$ cat config.mk
export PLATFORM = ihp-sg13g2
export DESIGN_NAME = regfile_wb_arbiter
export DESIGN_NICKNAME = d
export VERILOG_FILES = /design/src/rtl/regfile_wb_arbiter.sv
export SDC_FILE = /design/constraint.sdc
export NUM_CORES = 1
export LEC_CHECK = 0
export BUFFER_PORTS_ARGS = -buffer_cell sg13g2_buf_2
export CAP_MARGIN = 30
export CORE_MARGIN = 25
export CORE_UTILIZATION = 50
export CTS_CLUSTER_DIAMETER = 60
export DETAILED_ROUTE_END_ITERATION = 8
export PLACE_DENSITY = 0.89
export RECOVER_POWER = 25
export SYNTH_ARGS = -nofsm -noshare
export SYNTH_HDL_FRONTEND = slang
export SYNTH_SLANG_ARGS = --single-unit
export TNS_END_PERCENT = 10
$ cat constraint.sdc
create_clock -name clk -period 2.6 [get_ports clk]
set_input_delay 0.13 -clock clk [delete_from_list [all_inputs] [get_ports clk]]
set_output_delay 0.13 -clock clk [all_outputs]
set_load 0.01 [all_outputs]
$ cat src/rtl/regfile_wb_arbiter.sv
// Writeback arbiter for the register file write port.
// Three requesters (0=ALU, 1=MEM, 2=IO) share one registered write port.
// Arbitration is round-robin or fixed-priority. The in-flight write is
// forwarded onto both read ports.
module regfile_wb_arbiter #(
    parameter int DATA_W    = 32,
    parameter int ADDR_W    = 3,
    parameter int PRIO_MODE = 0
) (
    input  logic                  clk,
    input  logic                  rst,
    input  logic [2:0]            req_valid,
    output logic [2:0]            req_ready,
    input  logic [3*ADDR_W-1:0]   req_addr,
    input  logic [3*DATA_W-1:0]   req_data,
    output logic                  rf_we,
    output logic [ADDR_W-1:0]     rf_wa,
    output logic [DATA_W-1:0]     rf_wd,
    input  logic [ADDR_W-1:0]     ra1,
    input  logic [ADDR_W-1:0]     ra2,
    output logic [ADDR_W-1:0]     rf_ra1,
    output logic [ADDR_W-1:0]     rf_ra2,
    input  logic [DATA_W-1:0]     rf_rd1,
    input  logic [DATA_W-1:0]     rf_rd2,
    output logic [DATA_W-1:0]     rd1,
    output logic [DATA_W-1:0]     rd2,
    output logic [15:0]           wr_cnt
);

    logic [1:0]        rr_ptr;
    logic [1:0]        winner;
    logic [1:0]        idx;
    logic              found;
    logic [2:0]        grant;
    logic [ADDR_W-1:0] gaddr;
    logic [DATA_W-1:0] gdata;

    // Pick at most one winner among the valid requesters.
    always_comb begin
        grant  = '0;
        winner = '0;
        idx    = '0;
        found  = 1'b0;
        if (PRIO_MODE != 0) begin
            for (int unsigned i = 0; i < 3; i++) begin
                if (!found && req_valid[i]) begin
                    found  = 1'b1;
                    winner = 2'(i);
                end
            end
        end else begin
            // Search order starts one past the last winner, wrapping modulo 3.
            for (int unsigned k = 0; k < 3; k++) begin
                idx = 2'((32'(rr_ptr) + 32'd1 + k) % 32'd3);
                if (!found && req_valid[idx]) begin
                    found  = 1'b1;
                    winner = idx;
                end
            end
        end
        if (found) begin
            grant[winner] = 1'b1;
        end
    end

    // Handshake grant, suppressed while reset is asserted.
    always_comb begin
        req_ready = rst ? '0 : grant;
    end

    // Select the winning requester's address and data.
    always_comb begin
        gaddr = req_addr[ADDR_W*winner +: ADDR_W];
        gdata = req_data[DATA_W*winner +: DATA_W];
    end

    // Register the granted write onto the regfile port and advance the pointer.
    always_ff @(posedge clk or posedge rst) begin
        if (rst) begin
            rf_we  <= 1'b0;
            rf_wa  <= '0;
            rf_wd  <= '0;
            wr_cnt <= '0;
            rr_ptr <= 2'd2;
        end else begin
            rf_we <= |grant;
            if (|grant) begin
                rf_wa  <= gaddr;
                rf_wd  <= gdata;
                rr_ptr <= winner;
                wr_cnt <= wr_cnt + 16'd1;
            end
        end
    end

    // Read addresses pass straight through; in-flight write bypasses stale read data.
    always_comb begin
        rf_ra1 = ra1;
        rf_ra2 = ra2;
        rd1    = (rf_we && (rf_wa == ra1)) ? rf_wd : rf_rd1;
        rd2    = (rf_we && (rf_wa == ra2)) ? rf_wd : rf_rd2;
    end

endmodule

Word-level counts from Yosys, hierarchy flattened
Cells that the tools add are included.
- memories: 0
- input port bits: 180
- latch bits: 0
- register bits: 54
- bits in read-only memories: 0
- output and inout bits: 125
- RAM bits: 0
- add/sub/neg operators: 4
- magnitude comparators: 5
- div/mod/pow operators: 3
- multipliers: 1
- eq/ne operators: 2
- multiplexer cells: 18
- shifts and indexed selects: 2
- bitwise logic cells: 0
- reduce and logical (&&, ||, !) cells: 8
- operators by type and width (operator ; number):
    $mod A32 B2 Y32 const B ; 3
    $shiftx A96 B8 Y32 ; 1
    $mux W32 ; 2
    $add A32 B1 Y32 const B ; 1
    $add A16 B1 Y16 const B ; 1
    $lt A2 B3 Y1 const B ; 4
    $shiftx A9 B5 Y3 ; 1
    $mux W1 ; 7
    $bmux W1 S2 ; 3
    $eq A3 B3 Y1 ; 2
    $mux W2 ; 3
    $mux W3 ; 2
    $logic_and A1 B1 Y1 ; 5
    $add A3 B2 Y4 const B ; 1
    $mul A2 B2 Y4 const A ; 1
    $add A2 B1 Y3 const B ; 1
    $reduce_or A3 Y1 ; 1
    $demux W1 S2 ; 1
    $ge A2 B1 Y1 const B ; 1
    $logic_not A1 Y1 ; 2

Longest topological paths before layout
Gate-level depths: netlist of the first run.
- depth after elaboration: 17
- mapped depth: 8

Worst setup path after synthesis of the first run
No wires, ideal clock.
- path type: input -> output
- from: in rst
- to: out req_ready[1]
- stages: 2
- data arrival time: 1175 ps
- slack: 1295 ps
- cell sequence: inv_1 and2_1
- longest elaborated chain between the ends: 1
- ends and longest elaborated chain (item ; RTL line ; source):
    from (decl) ; 11 ; input logic rst,
    $mux W3 ; 68 ; req_ready = rst ? '0 : grant;
    to (decl) ; 13 ; output logic [2:0] req_ready,
No other way between the ends.

Worst setup path in the final report of the first run
- from: reg rf_wa[0]
- to: out rd1[14]
- longest elaborated chain between the ends: 3
- ends and longest elaborated chain (item ; RTL line ; source):
    from (decl) ; 17 ; output logic [ADDR_W-1:0] rf_wa,
    from (signal assigned) ; 88 ; rf_wa <= gaddr;
    $eq A3 B3 Y1 ; 100 ; rd1 = (rf_we && (rf_wa == ra1)) ? rf_wd : rf_rd1;
    $logic_and A1 B1 Y1 ; 100 ;
    $mux W32 ; 100 ;
    to (decl) ; 25 ; output logic [DATA_W-1:0] rd1,
No other way between the ends.

==> results of run 1 <==
[routing by layer]
layer | vias up | GRT usage [%] | share of wire, %
Metal4 | 4 | 0.639 | 4.5
Metal5 | - | 0 | 0.021
Metal2 | 2524 | 31.2 | 54
Metal3 | 227 | 17.6 | 42
Metal1 | 2627 | - | -
[power by group]
| part | internal [W] | total, W | switching, W |
|---|---|---|---|
| Sequential | 0.00137 | 0.00150 | 0.000137 |
| Clock | 0.000130 | 0.000317 | 0.000187 |
| Combinational | 0.000569 | 0.00117 | 0.000601 |
| Total | 0.00207 | 0.00299 | 0.000925 |
[critical path, stage by stage, from the launching register on]
cell and delay (ps):
dfrbpq_1 250, xnor2_1 130, nand4_1 330, buf_2 250
buf_1 220, mux2_1 190, buf_2 100
[metrics by stage]
step / hold WS, ps / cell area (um^2) / utilization (%) / power [W] / cells
floorplan: 253 / 7760 / - / 0.00214 / 565
global placement: 270 / 10500 / 70.3 / 0.00264 / 883
detailed placement: 290 / 10500 / 70.3 / 0.00269 / 883
CTS: 65.3 / 10700 / 71.2 / 0.00300 / 894
global route: 48.3 / 10600 / 71.0 / 0.00314 / 894
finish: 73.3 / 10600 / 71.0 / 0.00299 / 894
[worst max-delay path by stage]
stage / from / to / slack, ps / depth (start not counted)
final: rf_wa[0] / rd1[14] / 760 / 6
after global routing: rf_wa[0] / rd1[11] / 580 / 6
after CTS: rf_wa[0] / rd1[11] / 720 / 6
after detailed placement: req_valid[0] / rf_wd[24] / 860 / 10
after global placement: req_valid[2] / rf_wd[9] / 1020 / 8
after floorplan: rst / req_ready[1] / 1300 / 2
[cells by family (layout without fill, tap and decap cells)]
| kind of cell | after synthesis | count (layout) |
|---|---|---|
| DFF | 54 | 54 |
| xor gates and xnor gates | 22 | 22 |
| muxes | 64 | 64 |
| and+or+nand+nor | 248 | 248 |
| buffers and inverters | 65 | 394 |
| AOI/OAI and AO/OA | 112 | 112 |
[synth_stat cells, types with 2 or more instances]
master / count
nor2_1: 111
mux2_1: 64
dfrbpq_1: 54
nand2_1: 44
nor3_1: 39
a21oi_1: 38
o21ai_1: 37
a22oi_1: 36
nand2b_1: 36
buf_1: 30
buf_2: 22
xnor2_1: 16
inv_1: 7
xor2_1: 6
nand4_1: 5
nand3_1: 4
buf_4: 3
and2_1: 2
and3_1: 2
buf_8: 2
or2_1: 2
[final cells by class]
class / instances / area share (%)
inverters: 8 / 0.426
repair buffers: 375 / 30.5
clock inverters: 2 / 0.102
multi-input cells: 446 / 42.9
clock buffers: 9 / 1.23
flip-flops and latches: 54 / 24.9
[registers in the layout, indices dropped and copies added (netlist names)]
register,flops
rf_wa,3
rr_ptr,2
rf_wd,32
rf_we,1
wr_cnt,16
==> results.md, run 1 <==
- Outcome: completed
- Min-Delay Path Class: primary input to flop
- CTS Buffer Depth: 2
- Post-Route WL: 28,300 um
- Post-layout nets: 1,074
- Crit end category: output pin
- Die width: 175 um
- Relative slew slack: 78.9%
- DRT iter0 DRCs: 425
- DR vias/cell: 6.02
- Worst-path fanout max: 8
- Simple-Gate Fraction of Synth Area: 25.7%
- Routed WL per cell: 31.7 um
- Yosys top cell by area: dfrbpq_1
- Hold worst-path end: rf_wd[13]
- Most frequent cells in the layout: buf_2 (285), nor2_1 (111), buf_1 (90)
- FF+latch area: 0.00265 mm^2
- Filler instances: 754
- Clock Skews: 7.10 ps
- Worst EP arrival: 1710 ps
- Final setup fails: 0
- CTS resizes: 0
- Ys Warns: 1
- Max-fanout violation count: 0
- Xor/xnor share of the synthesized area: 4.11%
- Total CTS buffers: 9
- Largest net degree at the start of global routing: 9
- Final HPWL DP: 24,600 um
- CP Class: flop to output pin
- Post-CTS Setup Repair Bufs: 0
- PD cells: 281 mW/mm^2
- Count of pins over their slew limit: 0
- # Taps: 0
- Primary FF master, synth: dfrbpq_1
- Commonest non-fill, non-tap cell in the layout: buf_2
- Maxcap violations: 0
- Fin Setup TNS: 0 ps
- Die height: 175 um
- Hold path cells: 3
- Min Tclk post-route: 1840 ps
- Total Die Area: 0.0305 mm^2
- Leakage power: 341 nW
- CP required: 2470 ps
- Main combinational cell family by area after synthesis: simple AND/OR/NAND/NOR gates
- IO Pins: 305
- Multi-input gate area in the final layout: 0.00457 mm^2
- Yosys cell types: 26
- Hold Vio Cnt, Final: 0
- Syn-to-layout area delta: 37.0%
- Yosys top cell area share: 34.1%
- Clock sink count: 54
- Residual DRC: 0
- Initial Utilization: 51.8%
- TritonCTS clock tree: built
- Post-route ant nets: 0
- Placer congestion estimate: 0.634
- CORE AREA: 0.0150 mm^2
- Sequential-to-total area share from yosys stat: 34.1%
- Worst-margin pin slew: 529 ps
- Routed Metal3 length: 11,800 um
- Row count: 32
- WL Metal4: 1290 um
- Crit start category: flop
- Compound-cell area share of the yosys netlist: 14.0%
- RSZ-0062 raised after global routing: no
- IO Port Bufs: 304
- Post-Syn Nets: 745
- Metal2 Wirelength: 15,300 um
- Global-route wire length before repair: 40,900 um
- Number of global-route vias before repair: 5,274
- Period utilization: 70.8%
- Post-CTS Hold Buffers: 0
- Final WS setup: 760 ps
- Grt total ovfl: 0
- CTS Root Cell: buf_4
- Synthesized cell area: 0.00776 mm^2
- Pre-CTS setup slack: 865 ps
- #FFs+latches synth: 54
- Peak supply drop: 0.00780 V
- Worst reg2reg path depth: 7
- R2R Path Start: rr_ptr[1]
- Vias after detailed routing: 5,382
- Flop-to-flop setup slack: 990 ps
- Gate Count Post-Synth: 565
- Detailed Routing Iterations Pass 1: 5
- Mux cell area share after synthesis: 15.0%
- Reg2reg end: rf_wd[12]
- Syn avg cell area: 13.7 um^2
- # diodes: 0
- Initial antenna violation count: 0
- GRT Util Overall: 12.0%
- Synth top area cells: dfrbpq_1 (34%), mux2_1 (15%), nor2_1 (10%)
- Worst-Skew Late Latency: 240 ps
- Clock transition at the registers of the reported paths: 60 ps
- H-Tree Depth: 3
- FMAX: 543 MHz
- Hold Startpoint: req_data[77]
- Share of layout cells above drive strength 1: 33.2%
No activity file was read; power rests on OpenSTA's default activity.
==> run 2, diff against run 1 <==
Settings changed: CORE_UTILIZATION 50 to 46, PLACE_DENSITY 0.89 to 0.83.
Clock period 2.6 ns to 1.9 ns, I/O delays scaled along.
==> run 2 against run 1 <==
  * First-iteration DRC count increased by 1.4%
  * Sequential cell count unchanged
  * Sequential power grew 37%
  * Die area rose by 6.2%
  * Global-route usage is 0.82 points lower
  * Via count shrank 1.8%
  * Design area rose by 0.17%
  * Sequential share of layout area hardly changed
  * Hold slack got worse by 36 ps
  * Critical endpoint is now rd2[11]
==> results.md, run 2 (same netlist as run 1, synthesis figures left out) <==
- Worst-margin pin slew: 401 ps (-128 ps)
- GRT Util Overall: 11.1% (-0.82 points)
- Hold Vio Cnt, Final: 0 (unchanged)
- DR vias/cell: 5.90 (-1.9%)
- FMAX: 604 MHz
- Hold path cells: 3 (unchanged)
- Post-Place Cells: 884 (+0.11%)
- Post-Route WL: 28,300 um (about the same)
- Grt total ovfl: 0 (unchanged)
- CP Cell Sequence: xnor2_1 > nand4_1 > buf_1 > buf_1 > mux2_1 > buf_2
- CORE AREA: 0.0161 mm^2 (+7.5%)
- # Taps: 0 (unchanged)
- Metal2 Wirelength: 14,800 um (-2.9%)
- Routed Metal3 length: 12,200 um (+3.6%)
- Detailed Routing Iterations Pass 1: 5 (unchanged)
- Clock transition at the registers of the reported paths: 60 ps (about the same)
- Reg2reg end: rf_wd[14]
- TritonCTS clock tree: built
- Pre-CTS setup slack: 427 ps (-437 ps)
- Relative slew slack: 84.0% (+5.1 points)
- Row count: 33 (+3.1%)
- Share of layout cells above drive strength 1: 33.5% (+0.30 points)
- Final HPWL DP: 24,400 um (-0.94%)
- Initial antenna violation count: 0 (unchanged)
- CP top delay family: buffers and inverters
- Maxcap violations: 0 (unchanged)
- Placer congestion estimate: 0.606 (-4.4%)
- Count of pins over their slew limit: 0 (unchanged)
- Final setup fails: 0 (unchanged)
- CP max stage delay: 250 ps (-80 ps)
- R2R Path Start: rr_ptr[0]
- Worst Path Buf+Inv: 3 (unchanged)
- Biggest register: rf_wd
- PD cells: 385 mW/mm^2 (+37%)
- Die height: 180 um (+3.0%)
- Worst reg2reg path depth: 7 (unchanged)
- Min Tclk post-route: 1650 ps
- Worst EP arrival: 1560 ps (-150 ps)
- Sequential power share: 50.4% (about the same)
- Clock power frac: 10.5% (about the same)
- Routed WL per cell: 31.6 um (-0.20%)
- Worst-path fanout max: 8 (unchanged)
- Top Registers: rf_wd (32), wr_cnt (16), rf_wa (3)
- H-Tree Depth: 3 (unchanged)
- Post-CTS Setup Repair Bufs: 0 (unchanged)
- Flop-to-flop setup slack: 530 ps (-460 ps)
- Peak supply drop: 0.00766 V (-1.8%)
- Pint: 0.00284 W (+37%)
- Combinational share of power: 39.1% (about the same)
- CTS resizes: 0 (unchanged)
- RSZ-0062 raised after global routing: no
- Clock sink count: 54 (unchanged)
- Post-CTS Hold Buffers: 0 (unchanged)
- CP required: 1800 ps (-670 ps)
- Syn-to-layout area delta: 37.2%
- Leakage power: 409 nW (+20%)
- CTS Buffer Depth: 2 (unchanged)
- Worst path most repeated cell: buf_1
- Final WS setup: 246 ps (-514 ps)
- Total Die Area: 0.0324 mm^2 (+6.2%)
- Min-Delay Path Class: primary input to flop
- Hold Startpoint: req_data[95]
- Period utilization: 87.1%
- Sw frac: 30.7% (-0.16 points)
- Most frequent cells in the layout: buf_2 (288), nor2_1 (111), buf_1 (87)
- Fin Setup TNS: 0 ps (unchanged)
- DRT iter0 DRCs: 431 (+1.4%)
- Hold worst-path end: rf_wd[31]
- Number of global-route vias before repair: 5,166 (-2.0%)
- # diodes: 0 (unchanged)
- Commonest non-fill, non-tap cell in the layout: buf_2
- Slowest-stage cell, CP: dfrbpq_1
- P_sw: 0.00126 W (+36%)
- Vias after detailed routing: 5,284 (-1.8%)
- Non-Filler Instances: 895 (+0.11%)
- Die width: 180 um (+3.0%)
- Crit start category: flop
- Crit end category: output pin
- Max reg flops: 32 (unchanged)
- IO Port Bufs: 304 (unchanged)
- Post-layout nets: 1,075 (+0.093%)
- Worst-Skew Late Latency: 240 ps (about the same)
- Largest net degree at the start of global routing: 9 (unchanged)
- Clock Skews: 6.28 ps (-0.816 ps)
- Initial Utilization: 48.2% (-3.6 points)
- Total chip power: 0.00410 W (+37%)
- CP Class: flop to output pin
- Max-fanout violation count: 0 (unchanged)
- Residual DRC: 0 (unchanged)
- Outcome: completed
- CTS Root Cell: buf_4
- Post-route ant nets: 0 (unchanged)
- Total CTS buffers: 9 (unchanged)
- WL Metal4: 1290 um (about the same)
- Global-route wire length before repair: 39,400 um (-3.5%)
- IO Pins: 305 (unchanged)
## run 2: cell types whose count changed in the layout (fill, tap and decap cells not counted)
cell   previous run  this run
or3_1             0         1
buf_2           285       288
or3_2             1         0
buf_4             9        10
buf_1            90        87
## run 2: final cells by class
class,count,area [um^2]
flip-flops and latches,54,2650
multi-input cells,446,4560
clock inverters,2,10.9
inverters,8,45.4
repair buffers,376,3260
clock buffers,9,131
fillers,854,5450
## run 2: layer usage
metal	global-route usage, %	vias up	part of all wire, %
Metal1	-	2622	-
Metal2	29.4	2443	52
Metal3	16.4	217	43
Metal4	0.339	2	4.6
Metal5	0	-	0.011
## run 2: tightest hold or removal path: cells and delay by family
kind | cells | cell delay (ps)
buf+inv | 1 | 60
simple gates | 2 | 100
## run 2: how the worst max path moves through the flow
stage	from	end	cells past startpoint
final	rf_wa[2]	rd2[11]	6
after global routing	rr_ptr[1]	req_ready[2]	7
after CTS	rr_ptr[1]	req_ready[2]	7
after detailed placement	req_valid[0]	rf_wd[12]	9
after global placement	req_valid[0]	req_ready[2]	8
after floorplan	rst	rf_wa[0]	1
## run 2: power by group through the flow
stage / Sequential, W / Clock, W / Combinational, W
after CTS: 0.00206 / 0.000440 / 0.00162
after detailed placement: 0.00208 / 0 / 0.00161
after global routing: 0.00209 / 0.000478 / 0.00174
after floorplan: 0.00209 / 0 / 0.000847
final: 0.00206 / 0.000432 / 0.00160
after global placement: 0.00207 / 0 / 0.00156
## run 2: through the flow
step	utilization [%]	hold WS, ps	instance area [um^2]
after floorplan	-	218	7760
after global placement	65.5	270	10600
after detailed placement	65.5	273	10600
after CTS	66.4	32.9	10700
after global routing	66.1	14.4	10700
final	66.1	37.7	10700
==> run 3, diff against run 2 <==
Settings changed: CELL_PAD_IN_SITES_DETAIL_PLACEMENT set to 0, CELL_PAD_IN_SITES_GLOBAL_PLACEMENT set to 1, CORE_UTILIZATION 46 to 33, PLACE_DENSITY 0.83 to not set, PLACE_DENSITY_LB_ADDON set to 0.1.
==> run 3 against run 2 <==
  * Count of clock-buffer cells in the layout stayed put
  * Cell count rose by 1.0%
  * Routed wire length is 4.2% higher
  * Clock power grew 48%
  * Hold slack improved by 67 ps
  * Combinational power about the same
  * Sequential cell count unchanged
  * Utilization is 19 points lower
  * Critical endpoint is now rd1[16]
==> results.md, run 3 (same netlist as run 1, synthesis figures left out) <==
- Period utilization: 85.9% (-1.1 points)
- Metal2 Wirelength: 15,700 um (+5.7%)
- Post-route design area: 0.0108 mm^2 (+1.2%)
- CP top delay family: buffers and inverters
- Outcome: completed
- PD cells: 399 mW/mm^2 (+3.6%)
- Post-CTS Hold Buffers: 0 (unchanged)
- Crit start category: flop
- WL Metal4: 402 um (-69%)
- Maxcap violations: 0 (unchanged)
- Clock sink count: 54 (unchanged)
- Die width: 203 um (+13%)
- Post-DP Area: 0.0106 mm^2 (+0.62%)
- Hold worst-path end: rf_wd[10]
- Detailed Routing Iterations Pass 1: 4 (-1)
- Pre-CTS setup slack: 408 ps (-19.2 ps)
- Max-fanout violation count: 0 (unchanged)
- Post-route ant nets: 0 (unchanged)
- Die height: 203 um (+13%)
- Worst Path Buf+Inv: 3 (unchanged)
- Min-Delay Path Class: primary input to flop
- CORE AREA: 0.0231 mm^2 (+43%)
- Post-layout nets: 1,084 (+0.84%)
- Worst-Skew Late Latency: 180 ps (-60 ps)
- Share of layout cells above drive strength 1: 31.7% (-1.8 points)
- Residual DRC: 0 (unchanged)
- Global-route wire length before repair: 42,100 um (+6.8%)
- Crit path depth: 6 (unchanged)
- Biggest register: rf_wd
- Flop-to-flop setup slack: 570 ps (+40 ps)
- RSZ-0062 raised after global routing: no
- Commonest non-fill, non-tap cell in the layout: buf_2
- Hold Vio Cnt, Final: 0 (unchanged)
- Most frequent cells in the layout: buf_2 (274), nor2_1 (111), buf_1 (110)
- Count of pins over their slew limit: 0 (unchanged)
- Number of global-route vias before repair: 5,345 (+3.5%)
- Worst EP arrival: 1540 ps (-20 ps)
- Initial Utilization: 33.6% (-15 points)
- Vias after detailed routing: 4,999 (-5.4%)
- Hold path cells: 3 (unchanged)
- Row count: 40 (+21%)
- Top Registers: rf_wd (32), wr_cnt (16), rf_wa (3)
- Post-Route WL: 29,500 um (+4.2%)
- Syn-to-layout area delta: 38.8%
- Worst hold slack: 105 ps (+67.0 ps)
- FMAX: 612 MHz (+1.3%)
- Worst reg2reg path depth: 7 (unchanged)
- Final HPWL DP: 25,500 um (+4.7%)
- Post-Place Cells: 893 (+1.0%)
- Worst-path fanout max: 8 (unchanged)
- Total Die Area: 0.0414 mm^2 (+28%)
- DR vias/cell: 5.53 (-6.3%)
- # diodes: 0 (unchanged)
- Worst path most repeated cell: buf_2
- Post-CTS Setup Repair Bufs: 0 (unchanged)
- Worst-margin pin slew: 369 ps (-31.4 ps)
- Hold Startpoint: req_data[74]
- Clock Skews: 3.02 ps (-3.27 ps)
- H-Tree Depth: 3 (unchanged)
- IO Pins: 305 (unchanged)
- TritonCTS clock tree: built
- Final setup fails: 0 (unchanged)
- Initial antenna violation count: 0 (unchanged)
- CP Class: flop to output pin
- CP required: 1800 ps (about the same)
- Placer congestion estimate: 0.627 (+3.3%)
- Fin Setup TNS: 0 ps (unchanged)
- Relative slew slack: 85.3% (+1.3 points)
- GRT Util Overall: 9.19% (-1.9 points)
- Final WS setup: 267 ps (+21.6 ps)
- Total CTS buffers: 9 (unchanged)
- Max reg flops: 32 (unchanged)
- Leakage power: 813 nW (+99%)
- Min Tclk post-route: 1630 ps (-21.6 ps)
- DRT iter0 DRCs: 213 (-51%)
- # Taps: 0 (unchanged)
- Routed Metal3 length: 13,400 um (+10%)
- Non-Filler Instances: 904 (+1.0%)
- CTS resizes: 0 (unchanged)
- Grt total ovfl: 0 (unchanged)
- Peak supply drop: 0.00635 V (-17%)
- CTS Buffer Depth: 2 (unchanged)
- IO Port Bufs: 304 (unchanged)
- CP Cell Sequence: xnor2_1 > nand4_1 > buf_1 > buf_2 > mux2_1 > buf_2
- R2R Path Start: rr_ptr[1]
- Clock transition at the registers of the reported paths: 30 ps (-30 ps)
- Slowest-stage cell, CP: nand4_1
- Reg2reg end: rf_wd[17]
- Routed WL per cell: 32.6 um (+3.1%)
- Largest net degree at the start of global routing: 9 (unchanged)
- Crit end category: output pin
- CP max stage delay: 300 ps (+50 ps)
- CTS Root Cell: buf_8
[run 3: cell count changes in the layout (fill, tap and decap cells not counted)]
cell and delta:
buf_1 +23, buf_2 -14, buf_4 -9, buf_8 +9
or3_1 -1, or3_2 +1
[run 3: worst max-delay path by stage]
| stage | from | endpoint | slack, ps |
|---|---|---|---|
| 6_report | rf_wa[2] | rd1[16] | 270 |
| 5_1_grt | rf_wa[2] | rd1[14] | 90 |
| 4_1_cts | rf_wa[2] | rd1[16] | 200 |
| 3_5_place_dp | rf_wa[2] | rd1[16] | 410 |
| 3_3_place_gp | rf_wa[2] | rd1[13] | 420 |
| 2_1_floorplan | rst | rf_wa[0] | 640 |
[run 3: tightest hold or removal path, delay by kind of cell]
| family | cells | cell delay [ps] |
|---|---|---|
| and+or+nand+nor | 2 | 100 |
| buffers and inverters | 1 | 60 |
[run 3: metal layers]
| metal | part of all wire (%) | track usage, % |
|---|---|---|
| Metal4 | 1.4 | 0.159 |
| Metal5 | 0.014 | 0 |
| Metal2 | 53 | 22.3 |
| Metal3 | 45 | 15.1 |
[run 3: report_power, final]
part           switching [W]  total [W]  internal, W
clock               0.000287   0.000640     0.000352
combinational       0.000812    0.00159     0.000777
sequential          0.000186    0.00207      0.00188
total                0.00129    0.00430      0.00301
[run 3: layout make-up]
class | count | area [um^2]
inverter | 8 | 45.4
clock inverter | 2 | 10.9
fill | 1519 | 12300
clock buffer | 9 | 212
multi-input combinational | 446 | 4570
timing repair buffer | 385 | 3300
sequential | 54 | 2650
[run 3: per-stage QoR]
stage / total power [W] / util, %
4_1_cts: 0.00437 / 47.0
5_1_grt: 0.00454 / 46.7
6_report: 0.00430 / 46.7
3_3_place_gp: 0.00369 / 46.0
3_5_place_dp: 0.00372 / 46.0
2_1_floorplan: 0.00293 / -
